File: src/rtl/uart_pkg.sv
// Shared UART definitions: FSM states, legal frame-format ranges and bit-period helper.
package uart_pkg;

  localparam int unsigned DATA_BITS_MIN = 5;
  localparam int unsigned DATA_BITS_MAX = 9;
  localparam int unsigned STOP_BITS_MIN = 1;
  localparam int unsigned STOP_BITS_MAX = 2;
  localparam int unsigned BIT_CNT_W     = $clog2(DATA_BITS_MAX);

  typedef enum logic [2:0] {
    IDLE,
    START,
    DATA,
    PARITY,
    STOP
  } uart_state_e;

  // System clocks per serial bit.
  function automatic int unsigned cycles_per_bit(input int unsigned clk_mhz,
                                                 input int unsigned baud);
    return (clk_mhz * 32'd1_000_000) / baud;
  endfunction

endpackage

File: src/rtl/uart_tx_frame_if.sv
// Upstream word handshake plus TX line and status for uart_tx_frame.
interface uart_tx_frame_if #(
  parameter int unsigned DATA_BITS = 8
);
  logic [DATA_BITS-1:0] tx_data;
  logic                 tx_data_valid;
  logic                 tx_data_ready;
  logic                 tx_pin;
  logic                 tx_busy;

  modport master (output tx_data, tx_data_valid,
                  input  tx_data_ready, tx_pin, tx_busy);
  modport slave  (input  tx_data, tx_data_valid,
                  output tx_data_ready, tx_pin, tx_busy);
endinterface

File: src/rtl/uart_bit_timer.sv
// Free-running bit-period counter; start clears it, bit_done marks the last clock of each bit.
module uart_bit_timer #(
  parameter int unsigned CYCLE = 10
) (
  input  logic clk,
  input  logic rst,
  input  logic start,
  output logic bit_done
);
  localparam int unsigned CNT_W = (CYCLE > 1) ? $clog2(CYCLE) : 1;

  if (CYCLE < 2) begin : g_bad_cycle
    $error("uart_bit_timer: CYCLE must be at least 2");
  end

  logic [CNT_W-1:0] cnt_q;

  // bit_done is registered one clock early so it is high exactly while cnt_q == CYCLE-1.
  always_ff @(posedge clk or posedge rst) begin
    if (rst) begin
      cnt_q    <= '0;
      bit_done <= 1'b0;
    end else if (start) begin
      cnt_q    <= '0;
      bit_done <= 1'b0;
    end else begin
      cnt_q    <= (cnt_q == CNT_W'(CYCLE - 1)) ? '0 : cnt_q + CNT_W'(1);
      bit_done <= (cnt_q == CNT_W'(CYCLE - 2));
    end
  end

endmodule

File: src/rtl/uart_tx_frame.sv
// UART transmitter: start, DATA_BITS data LSB first, optional parity, STOP_BITS stop bits,
// with a one-word holding register. Parity is built only when UART_TX_PARITY_EN is defined.
module uart_tx_frame
  import uart_pkg::*;
#(
  parameter int unsigned CLK_FRE    = 100,
  parameter int unsigned BAUD_RATE  = 9600,
  parameter int unsigned DATA_BITS  = 8,
  parameter int unsigned STOP_BITS  = 1,
  parameter int unsigned PARITY_ODD = 0
) (
  input logic            clk,
  input logic            rst,
  uart_tx_frame_if.slave bus
);
  localparam int unsigned CYCLE = cycles_per_bit(CLK_FRE, BAUD_RATE);

  if (CYCLE < 2) begin : g_bad_cycle
    $error("uart_tx_frame: CLK_FRE/BAUD_RATE gives fewer than 2 clocks per bit");
  end
  if (DATA_BITS < DATA_BITS_MIN || DATA_BITS > DATA_BITS_MAX) begin : g_bad_data_bits
    $error("uart_tx_frame: DATA_BITS out of range");
  end
  if (STOP_BITS < STOP_BITS_MIN || STOP_BITS > STOP_BITS_MAX) begin : g_bad_stop_bits
    $error("uart_tx_frame: STOP_BITS out of range");
  end
  if (PARITY_ODD > 1) begin : g_bad_parity_odd
    $error("uart_tx_frame: PARITY_ODD must be 0 or 1");
  end

  uart_state_e          state_q, state_d;
  logic [DATA_BITS-1:0] shift_q, shift_d;
  logic [DATA_BITS-1:0] hold_q, hold_d;
  logic [DATA_BITS-1:0] load_word_c;
  logic                 hold_full_q, hold_full_d;
  logic [BIT_CNT_W-1:0] bit_cnt_q, bit_cnt_d;
  logic                 tx_pin_d, tx_busy_d, tx_ready_d;
  logic                 bit_done, timer_start_c;
  logic                 accept_c, last_stop_c, load_c;
`ifdef UART_TX_PARITY_EN
  logic                 parity_q, parity_d;
`endif

  uart_bit_timer #(.CYCLE(CYCLE)) u_bit_timer (
    .clk      (clk),
    .rst      (rst),
    .start    (timer_start_c),
    .bit_done (bit_done)
  );

  always_comb begin
    state_d       = state_q;
    shift_d       = shift_q;
    hold_d        = hold_q;
    hold_full_d   = hold_full_q;
    bit_cnt_d     = bit_cnt_q;
    tx_pin_d      = bus.tx_pin;
    timer_start_c = 1'b0;
    load_c        = 1'b0;
    load_word_c   = hold_q;
`ifdef UART_TX_PARITY_EN
    parity_d      = parity_q;
`endif
    accept_c    = bus.tx_data_valid && bus.tx_data_ready;
    last_stop_c = (state_q == STOP) && bit_done &&
                  (bit_cnt_q == BIT_CNT_W'(STOP_BITS - 1));

    case (state_q)
      START: if (bit_done) begin
        state_d   = DATA;
        tx_pin_d  = shift_q[0];
        bit_cnt_d = '0;
      end
      DATA: if (bit_done) begin
        if (bit_cnt_q == BIT_CNT_W'(DATA_BITS - 1)) begin
          bit_cnt_d = '0;
`ifdef UART_TX_PARITY_EN
          state_d   = PARITY;
          tx_pin_d  = parity_q;
`else
          state_d   = STOP;
          tx_pin_d  = 1'b1;
`endif
        end else begin
          shift_d   = shift_q >> 1;
          tx_pin_d  = shift_q[1];
          bit_cnt_d = bit_cnt_q + BIT_CNT_W'(1);
        end
      end
`ifdef UART_TX_PARITY_EN
      PARITY: if (bit_done) begin
        state_d   = STOP;
        tx_pin_d  = 1'b1;
        bit_cnt_d = '0;
      end
`endif
      STOP: if (bit_done) begin
        if (last_stop_c) begin
          state_d  = IDLE;
          tx_pin_d = 1'b1;
        end else begin
          bit_cnt_d = bit_cnt_q + BIT_CNT_W'(1);
        end
      end
      default: ;
    endcase

    // A held word always goes first; a fresh word bypasses the holding register when it is free.
    if (state_q == IDLE || last_stop_c) begin
      if (hold_full_q) begin
        load_c      = 1'b1;
        load_word_c = hold_q;
        hold_full_d = 1'b0;
      end else if (accept_c) begin
        load_c      = 1'b1;
        load_word_c = bus.tx_data;
      end
    end else if (accept_c) begin
      hold_d      = bus.tx_data;
      hold_full_d = 1'b1;
    end

    if (load_c) begin
      state_d       = START;
      shift_d       = load_word_c;
      tx_pin_d      = 1'b0;
      bit_cnt_d     = '0;
      timer_start_c = 1'b1;
`ifdef UART_TX_PARITY_EN
      parity_d      = (^load_word_c) ^ PARITY_ODD[0];
`endif
    end

    tx_busy_d  = (state_d != IDLE) || hold_full_d;
    tx_ready_d = !hold_full_d;
  end

  always_ff @(posedge clk or posedge rst) begin
    if (rst) begin
      state_q           <= IDLE;
      shift_q           <= '0;
      hold_q            <= '0;
      hold_full_q       <= 1'b0;
      bit_cnt_q         <= '0;
      bus.tx_pin        <= 1'b1;
      bus.tx_busy       <= 1'b0;
      bus.tx_data_ready <= 1'b0;
`ifdef UART_TX_PARITY_EN
      parity_q          <= 1'b0;
`endif
    end else begin
      state_q           <= state_d;
      shift_q           <= shift_d;
      hold_q            <= hold_d;
      hold_full_q       <= hold_full_d;
      bit_cnt_q         <= bit_cnt_d;
      bus.tx_pin        <= tx_pin_d;
      bus.tx_busy       <= tx_busy_d;
      bus.tx_data_ready <= tx_ready_d;
`ifdef UART_TX_PARITY_EN
      parity_q          <= parity_d;
`endif
    end
  end

endmodule

File: src/flat_wrapper.sv
// flat-port wrapper written by rule: the top's interface ports become plain ports
module uart_tx_frame_flat import uart_pkg::*;
#(
  parameter int unsigned CLK_FRE    = 100,
  parameter int unsigned BAUD_RATE  = 9600,
  parameter int unsigned DATA_BITS  = 8,
  parameter int unsigned STOP_BITS  = 1,
  parameter int unsigned PARITY_ODD = 0
)
  (clk, rst, bus_tx_data, bus_tx_data_valid, bus_tx_data_ready, bus_tx_pin, bus_tx_busy);
  uart_tx_frame_if #(.DATA_BITS(DATA_BITS)) bus_i ();
  input logic clk;
  input logic rst;
  input wire logic [$bits(bus_i.tx_data)-1:0] bus_tx_data;
  input wire logic [$bits(bus_i.tx_data_valid)-1:0] bus_tx_data_valid;
  output wire logic [$bits(bus_i.tx_data_ready)-1:0] bus_tx_data_ready;
  output wire logic [$bits(bus_i.tx_pin)-1:0] bus_tx_pin;
  output wire logic [$bits(bus_i.tx_busy)-1:0] bus_tx_busy;
  assign bus_i.tx_data = bus_tx_data;
  assign bus_i.tx_data_valid = bus_tx_data_valid;
  assign bus_tx_data_ready = bus_i.tx_data_ready;
  assign bus_tx_pin = bus_i.tx_pin;
  assign bus_tx_busy = bus_i.tx_busy;
  uart_tx_frame #(.CLK_FRE(CLK_FRE), .BAUD_RATE(BAUD_RATE), .DATA_BITS(DATA_BITS), .STOP_BITS(STOP_BITS), .PARITY_ODD(PARITY_ODD)) u_core (.clk(clk), .rst(rst), .bus(bus_i));
endmodule
File: config.mk
export PLATFORM = ihp-sg13g2
export DESIGN_NAME = uart_tx_frame_flat
export DESIGN_NICKNAME = d
export VERILOG_FILES = /design/src/rtl/uart_pkg.sv /design/src/rtl/uart_tx_frame_if.sv /design/src/rtl/uart_bit_timer.sv /design/src/rtl/uart_tx_frame.sv /design/src/flat_wrapper.sv
export SDC_FILE = /design/constraint.sdc
export NUM_CORES = 1
export LEC_CHECK = 0
export BUFFER_PORTS_ARGS = -buffer_cell sg13g2_buf_1
export CORE_MARGIN = 20
export CORE_UTILIZATION = 45
export CTS_CLUSTER_DIAMETER = 80
export DETAILED_ROUTE_END_ITERATION = 10
export PLACE_DENSITY_LB_ADDON = 0.12
export SLEW_MARGIN = 20
export SYNTH_ARGS = -nofsm -noshare
export SYNTH_HDL_FRONTEND = slang
export SYNTH_SLANG_ARGS = --single-unit
File: constraint.sdc
create_clock -name clk -period 2.5 [get_ports clk]
set_input_delay 0.5 -clock clk [delete_from_list [all_inputs] [get_ports clk]]
set_output_delay 0.5 -clock clk [all_outputs]
set_load 0.005 [all_outputs]
## Yosys cells after proc, flatten, opt, wreduce, memory -nomap -nowiden

Cells that the tools add are included.

- Word-level logic and storage cells: 76
- Register bits after elaboration: 42
- Input port bits: 11

- Mux-type cells: 37
- Reductions and logical operators: 15
- Equal/unequal tests: 12
- $add $sub $neg: 2

Operator list:

| operator | count |
|---|---|
| $mux 8 | 7 |
| $eq 14x14->1 const B | 2 |
| $mux 14 | 2 |
| $mux 4 | 6 |
| $mux 3 | 6 |
| $add 14x1->14 const B | 1 |
| $mux 1 | 13 |
| $pmux 4 s3 | 1 |
| $reduce_and 5->1 | 2 |
| $ne 3x2->1 const B | 3 |
| $pmux 3 s3 | 1 |
| $add 4x1->4 const B | 1 |
| $eq 4x3->1 const B | 1 |
| $logic_not 4->1 | 1 |
| $reduce_bool 2->1 | 2 |
| $reduce_bool 4->1 | 1 |
| $eq 3x1->1 const B | 1 |
| $eq 3x2->1 const B | 1 |
| $eq 3x3->1 const B | 1 |
| $logic_and 1x1->1 | 3 |
| $logic_not 3->1 | 1 |
| $ne 3x1->1 const B | 1 |
| $ne 3x3->1 const B | 1 |
| $pmux 1 s3 | 1 |
| other kinds (5) | 6 |

## Depth between registers and ports, before layout

Gate-level depths: netlist of the first run.

- Depth in word-level cells: 9
- Depth in mapped cells: 7
- Mapped depth without buffers: 5

## Modules after synthesis

Synthesis of the first run repeated with hierarchy kept, for this count alone.

- Cell total of the unflattened synthesis: 222
- Area, all modules: 4,064.2 µm²

By module, submodules not included:

| module | instances | cells each | area an instance (µm²) |
|---|---|---|---|
| uart_tx_frame | 1 | 148 | 2,754.2 |
| uart_bit_timer | 1 | 74 | 1,310.0 |

## Worst setup path before layout of the first run

OpenSTA, ideal clock, no wires.

- Kind: input to register
- From: input port bus_tx_data_valid
- To: register u_core.shift_q[0]
- Cell stages on the path: 6
- Buffers on the path: 1
- Slack: 1.192 ns
- Required time: 2.378 ns
- Arrival time: 1.186 ns
- Cell sequence: a21oi_1 nor2b_2 and2_1 a221oi_1 buf_2 mux2_1

- Cells in the longest elaborated chain, start to end: 6

Ends and longest elaborated chain:

| element | line | source |
|---|---|---|
| from (decl) | flat_wrapper.sv:15 | `input wire logic [$bits(bus_i.tx_data_valid)-1:0] bus_tx_data_valid;` |
| $logic_and 1x1->1 (*) | uart_tx_frame.sv:64 | `accept_c = bus.tx_data_valid && bus.tx_data_ready;` |
| $mux 1 | uart_tx_frame.sv:114 | `end else if (accept_c) begin` |
| $mux 1 | uart_tx_frame.sv:110 | `if (hold_full_q) begin` |
| $mux 1 | uart_tx_frame.sv:109 | `if (state_q == IDLE \|\| last_stop_c) begin` |
| $ne 2x1->1 (no line) / $reduce_bool 2->1 (equally long branches) | n/a |  |
| $reduce_and 3->1 (no line) | n/a |  |
| to (signal assigned) | uart_tx_frame.sv:153 | `shift_q <= shift_d;` |
| to (decl) | uart_tx_frame.sv:32 | `logic [DATA_BITS-1:0] shift_q, shift_d;` |

Every way passes the cells marked *; elsewhere a longest branch is shown, timed or not.
A chain may end at the register's enable or synchronous reset.

## Worst setup path in the final report of the first run

- From: register u_core.state_q[1]
- To: register u_core.u_bit_timer.cnt_q[7]

- Cells in the longest elaborated chain, start to end: 7

Ends and longest elaborated chain:

| element | line | source |
|---|---|---|
| from (decl) | uart_tx_frame.sv:31 | `uart_state_e state_q, state_d;` |
| from (signal assigned) | uart_tx_frame.sv:152 | `state_q <= state_d;` |
| $eq 3x3->1 | uart_tx_frame.sv:65 | `last_stop_c = (state_q == STOP) && bit_done &&` |
| $logic_and 1x1->1 (2 in series) | uart_tx_frame.sv:65 |  |
| $logic_or 1x1->1 (*) | uart_tx_frame.sv:109 |  |
| $mux 1 (*) | uart_tx_frame.sv:109 |  |
| $mux 1 (*) | uart_tx_frame.sv:123 | `if (load_c) begin` |
| $mux 14 (*) | uart_bit_timer.sv:23 | `end else if (start) begin` |
| to (signal assigned) | uart_bit_timer.sv:27 | `cnt_q <= (cnt_q == CNT_W'(CYCLE - 1)) ? '0 : cnt_q + CNT_W'(1);` |
| to (decl) | uart_bit_timer.sv:16 | `logic [CNT_W-1:0] cnt_q;` |

Marked as above.

==> results of run 1 <==
==> cell usage after synthesis, drive strengths merged <==
master / number
nand2b: 13
dfrbpq: 42
or4: 1
nor4: 4
buf: 7
nor3: 3
xor2: 8
inv: 16
a21oi: 9
mux2: 17
nand4: 6
a21o: 3
xnor2: 6
nor2: 30
nand2: 11
and4: 2
or2: 2
and2: 9
o21ai: 18
a221oi: 1
nor2b: 3
a22oi: 7
nand3: 4
==> logic make-up (layout without fill, tap and decap cells) <==
| group | Yosys count | in the layout | synth area share [%] |
|---|---|---|---|
| flops | 42 | 42 | 53.12 |
| buf+inv | 23 | 55 | 4.169 |
| mux | 17 | 17 | 7.963 |
| compound gates | 38 | 38 | 9.643 |
| simple gates | 88 | 88 | 19.86 |
| xor+xnor | 14 | 14 | 5.246 |
==> worst min-delay path: stages, from the launching register on <==
cell             delay, ns
sg13g2_dfrbpq_1       0.20
sg13g2_o21ai_1        0.05
sg13g2_o21ai_1        0.04
==> layer usage <==
layer / vias to the layer above / part of all wire [%] / track usage (%)
Metal5: - / 0 / 0
Metal4: 0 / 0.91 / 0
Metal3: 11 / 47 / 8.387
Metal2: 681 / 52 / 10.58
Metal1: 847 / - / -
==> flip-flops by register name, summed over array words and instances, names as in the netlist <==
signal	flops
u_core.bit_cnt_q	4
u_core.bus.tx_busy	1
u_core.bus.tx_data_ready	1
u_core.bus.tx_pin	1
u_core.hold_full_q	1
u_core.hold_q	8
u_core.shift_q	8
u_core.state_q	3
u_core.u_bit_timer.bit_done	1
u_core.u_bit_timer.cnt_q	14
==> through the flow <==
step	cells	area (sq um)	hold slack, ns
global placement	239	3974	0.2984
detailed placement	239	3974	0.3054
finish	254	4137	0.3151
floorplan	222	3874	0.2912
global route	254	4137	0.3266
CTS	254	4137	0.3184
==> layout by cell type (no fill, tap or decap), types with 3 or more instances in the layout <==
master,count
sg13g2_a21oi_1,9
sg13g2_o21ai_1,18
sg13g2_nand2_1,11
sg13g2_inv_1,22
sg13g2_a21o_1,3
sg13g2_a22oi_1,7
sg13g2_buf_4,9
sg13g2_nor3_1,3
sg13g2_buf_1,24
sg13g2_nor4_1,4
sg13g2_nor2_1,28
sg13g2_xnor2_1,6
sg13g2_dfrbpq_1,42
sg13g2_nand2b_1,13
sg13g2_nand4_1,6
sg13g2_nand3_1,4
sg13g2_and2_1,9
sg13g2_xor2_1,8
sg13g2_mux2_1,17
==> final cells by class <==
| class | count | area (sq um) | share of cell area (%) |
|---|---|---|---|
| Clock inverter | 6 | 32.66 | 0.7895 |
| Inverter | 16 | 87.09 | 2.105 |
| Clock buffer | 9 | 130.6 | 3.158 |
| Sequential cell | 42 | 2058 | 49.74 |
| Timing Repair Buffer | 24 | 174.2 | 4.211 |
| Multi-Input combinational cell | 157 | 1655 | 40.00 |
==> power by group through the flow <==
stage                     Combinational (mW)  Sequential, mW  Clock [mW]
final                                 0.0738           0.956       0.291
after global routing                  0.0833           0.957       0.323
after floorplan                       0.0579           0.964           0
after detailed placement              0.0744           0.967           0
after CTS                             0.0755           0.955       0.303
after global placement                0.0744           0.966           0
==> path summary, 6_finish.rpt <==
kind / from / endpoint / slack (ns)
setup reg to reg: u_core.state_q[1] / u_core.u_bit_timer.cnt_q[7] / 1.14
setup / recovery: u_core.state_q[1] / u_core.u_bit_timer.cnt_q[7] / 1.14
min in group asynchronous: rst / u_core.hold_q[0] / 0.63
hold reg to reg: u_core.state_q[1] / u_core.state_q[1] / 0.32
max in group asynchronous: rst / u_core.u_bit_timer.cnt_q[7] / 1.58
hold / removal: u_core.state_q[1] / u_core.state_q[1] / 0.32
==> results.toml, run 1 <==
[drt]
dr_total_vias = 1539
metal3_wirelength_microns = 2589
drt_first_pass_iters = 4
wl_per_cell_microns = 21.61
wl_metal4_microns = 50
finalWirelength_microns = 5489
post_route_ant_nets = 0
routedLengthmetal2_microns = 2849
iteration_0_drc_markers = 70
route.detailed.vias_per_inst = 6.059
route.detailed.drc = 0

[die]
initial_util_pct = 48.35
design.die.area_sq_mm = 0.01763
well_tap_count = 0
die_w_microns = 132.8
design.core.area_sq_mm = 0.008012
floorplan.io_pins = 14
die_y_microns = 132.8
number_of_rows_created_at_floorplan = 23

[grt]
first_pass_grt_wire_length_microns = 9295
via_count_of_the_first_global_routing_pass = 1672
track_usage_pct = 4.685
grt_overflow_total = 0
antenna_found_initial = 0
grt_max_degree = 9

[placed_design]
port-buffer-count = 13
post-place-ws_ns = 0.9033
routabilityCongestion = 0.4688
hpwl_microns = 4056

[power_and_ir_drop]
leakagePower_nw = 259.5
cellInternalPower_mw = 1.125
share_seq_of_total_power_pct = 72.4
p_clk_share_pct = 22.0
report.power.total_mw = 1.320
power.ir.vdd_worst_uv = 1849
cellPowerDensity_mw_per_mm2 = 319.1
power.share.switching_pct = 14.75
switching_power_mw = 0.1947
part_of_the_total_power_dissipated_in_combinational_logic_pct = 5.6

[clocking]
cts.path.max_buffers = 2
cts_root_buf = "sg13g2_buf_4"
cts_inserted_buffers = 9
ctsResizeCount = 0
postCtsSetupBuffers = 0
ctsHtreeMaxLevel = 3
later_pin_clock_latency_in_the_skew_report_ns = 0.23
holdBufCountCts = 0
num_clock_sinks = 42
clk_slew_on_worst_s_h_paths_ns = 0.04
cts_tree = "done"

[layout]
drive_above_1_share_pct = 4.724
area_growth_pct = 6.792
finish.utilization_pct = 51.63
n_fill_cell = 457
total_number_of_nets_in_the_final_design = 261
number_of_diodes_added_for_antenna_fixing = 0

[timing]
finalWorstPathRequiredPeriod_ns = 1.357
finClkSkew_ns = 0.004565
setup_violations = 0
max_slew.worst_pin.slew_ns = 0.3638
post-route-period-util_pct = 54.27
achievable-frequency_ghz = 0.7371
post_route_setup_tns_ns = 0
timing_max_transition_violations_final = 0
max_fanout_violation_count = 0
worst_slack_ns = 1.143
report.final.hold_viol_count = 0
rsz0062_at_grt = "no"
slew-limit-headroom_pct = 85.49

[setup_path]
critical_path.most_common_cell = "sg13g2_buf_1"
timing.critical_path.slowest_stage_cell = "sg13g2_dfrbpq_1"
timing.critical_path.required_ns = 2.61
crit_chain = "buf_1 > nor2_2 > nor2b_2 > and2_1 > buf_1 > a21o_1 > nor2_1"
worstSetupEndpointType = "flip-flop"
critPathMaxFanout = 8
crit_path_max_delay_family = "simple AND/OR/NAND/NOR gates"
timing.critical_path.depth = 7
critPathBufInv = 2
worstSetupPathType = "flip-flop to flip-flop"
slowest_delay_ns = 0.20
worstSetupStartpointType = "flip-flop"
r2r_cells = 7
worstPathArrival_ns = 1.47

[synth]
synth_top_area_cell = "sg13g2_dfrbpq_1"
synth_seq_cells = 42
synth_area_sq_mm = 0.003874
ys_seq_area_share_pct = 53.12
avgSynthCellArea_sq_um = 17.45
yosysTopAreaCellShare_pct = 53.12
yosysWarnings = 1
syn_inst = 222
yosys-top-cells-area = "sg13g2_dfrbpq_1 (53%), sg13g2_mux2_1 (8.0%), sg13g2_nor2_1 (5.2%)"
synthDistinctLibCells = 27
post_syn_nets = 233

[hold_path]
holdPathStages = 2
worstHoldPathType = "flip-flop to flip-flop"

[flow_run]
maxCapViolations = 0

[outcome]
run_status = "complete, no violations"
(Power assumes the default switching activity.)
==> run 2, diff against run 1 <==
clock period = 1.3 ns   (was 2.5 ns; I/O delays follow)
==> results.toml, run 2 (synthesis gave the netlist of run 1 again) <==
[layout]
largest_register_ffs = 14
drive_above_1_share_pct = 7.576
area_growth_pct = 9.602
layout.cells.most_common_list = "sg13g2_dfrbpq_1 (42), sg13g2_buf_1 (30), sg13g2_nor2_1 (28)"
final_area_sq_mm = 0.004246
total_number_of_nets_in_the_final_design = 271
largest_registers = "u_core.u_bit_timer.cnt_q x14, u_core.hold_q x8, u_core.shift_q x8"
finish.cell_count_without_fillers = 264
layout_commonest_cell = "sg13g2_dfrbpq_1"
finish.utilization_pct = 52.99
registers.top_by_ff_count = "u_core.u_bit_timer.cnt_q"
number_of_diodes_added_for_antenna_fixing = 0

[grt]
track_usage_pct = 4.719
antenna_found_initial = 0
first_pass_grt_wire_length_microns = 9446
grt_max_degree = 9
use_metal2_pct = 10.93
grt_overflow_total = 0
global_route.usage.metal4_pct = 0
via_count_of_the_first_global_routing_pass = 1674
globalRoutemetal3Util_pct = 8.246
grt.busiest_layer = "Metal2"

[power_and_ir_drop]
power.ir.vdd_worst_uv = 6446
cellInternalPower_mw = 2.166
leakagePower_nw = 254.8
report.power.total_mw = 2.551
power.share.switching_pct = 15.10
switching_power_mw = 0.3852
cellPowerDensity_mw_per_mm2 = 601.0
p_clk_share_pct = 22.1
part_of_the_total_power_dissipated_in_combinational_logic_pct = 5.7
share_seq_of_total_power_pct = 72.1

[die]
well_tap_count = 0
design.die.area_sq_mm = 0.01763
number_of_rows_created_at_floorplan = 23
initial_util_pct = 48.35
design.core.area_sq_mm = 0.008012
die_y_microns = 132.8
floorplan.io_pins = 14
die_w_microns = 132.8

[timing]
slew-limit-headroom_pct = 86.41
max_fanout_violation_count = 0
report.final.hold_viol_count = 0
post-route-period-util_pct = 92.66
timing_max_transition_violations_final = 0
finalWorstPathRequiredPeriod_ns = 1.205
max_slew.worst_pin.slew_ns = 0.3408
rsz0062_at_grt = "yes"
setup_violations = 0
finClkSkew_ns = 0.005802
worst_slack_ns = 0.09538
achievable-frequency_ghz = 0.8301

[drt]
finalWirelength_microns = 5686
wl_per_cell_microns = 21.54
iteration_0_drc_markers = 80
post_route_ant_nets = 0
dr_total_vias = 1605
route.detailed.vias_per_inst = 6.080
route.detailed.drc = 0
drt_first_pass_iters = 4

[placed_design]
post-place-ws_ns = 0.07367
port-buffer-count = 13
post_place_instance_area_sq_mm = 0.004073
hpwl_microns = 4224
routabilityCongestion = 0.4700
numPlacedInstances = 249

[setup_path]
slowest_delay_ns = 0.21
worstSetupEndpointType = "flip-flop"
timing.critical_path.required_ns = 1.40
r2r_cells = 5
reg2reg_to = "u_core.hold_q[4]"
worstPathArrival_ns = 1.31
timing.critical_path.depth = 5
crit_chain = "or4_1 > o21ai_1 > and2_2 > nor2_2 > mux2_1"
critPathMaxFanout = 8
r2r_start = "u_core.bit_cnt_q[1]"
timing.critical_path.slowest_stage_cell = "sg13g2_dfrbpq_1"
worstSetupStartpointType = "flip-flop"
crit_path_max_delay_family = "simple AND/OR/NAND/NOR gates"
worst-r2r-setup-slack_ns = 0.1
critPathBufInv = 0
worstSetupPathType = "flip-flop to flip-flop"

[hold_path]
min_from = "bus_tx_data[0]"
min_to = "u_core.hold_q[0]"
holdPathStages = 2
worstHoldPathType = "primary input to flip-flop"

[clocking]
holdBufCountCts = 0
ctsResizeCount = 0
cts_tree = "done"
later_pin_clock_latency_in_the_skew_report_ns = 0.23
postCtsSetupBuffers = 0
ctsHtreeMaxLevel = 3
num_clock_sinks = 42
cts.path.max_buffers = 2
cts_root_buf = "sg13g2_buf_4"
clk_slew_on_worst_s_h_paths_ns = 0.04
cts_inserted_buffers = 9

[outcome]
run_status = "complete, no violations"

[flow_run]
maxCapViolations = 0
==> run 2: cell count changes in the layout (fill, tap and decap cells not counted), sizes merged <==
cell,delta
buf,+10
==> run 2: layout make-up <==
cell class	count	area, sq um
Clock buffer	9	130.6
Multi-Input combinational cell	157	1664
Clock inverter	6	32.66
Sequential cell	42	2058
Timing Repair Buffer	34	274.0
Fill cell	447	3767
Inverter	16	87.09
==> run 2: worst max-delay path by stage <==
stage / from / end
after floorplan: rst / u_core.bit_cnt_q[0]
after global placement: bus_tx_data_valid / u_core.bit_cnt_q[1]
after detailed placement: bus_tx_data_valid / u_core.bit_cnt_q[2]
after CTS: u_core.bit_cnt_q[1] / u_core.u_bit_timer.cnt_q[7]
after global routing: u_core.bit_cnt_q[1] / u_core.hold_q[3]
final: u_core.bit_cnt_q[1] / u_core.hold_q[4]
==> run 2: power groups by stage <==
stage                     clock [mW]  combinational, mW  sequential, mW
after floorplan                    0              0.111            1.85
after global placement             0              0.147            1.86
after detailed placement           0              0.147            1.86
after CTS                      0.586              0.148            1.84
after global routing           0.632              0.163            1.84
final                          0.565              0.147            1.84
==> run 2: routing by layer <==
layer | routed length (microns) | vias to the layer above
Metal2 | 2928 | 712
Metal5 | 14 | -
Metal1 | - | 867
Metal4 | 82 | 2
Metal3 | 2661 | 24
==> run 2: per-stage QoR <==
step | setup TNS [ns] | hold slack (ns)
global placement | 0 | 0.3051
CTS | 0 | 0.2235
global route | -0.00005962 | 0.2222
detailed placement | 0 | 0.3035
finish | 0 | 0.2366
floorplan | 0 | 0.2912
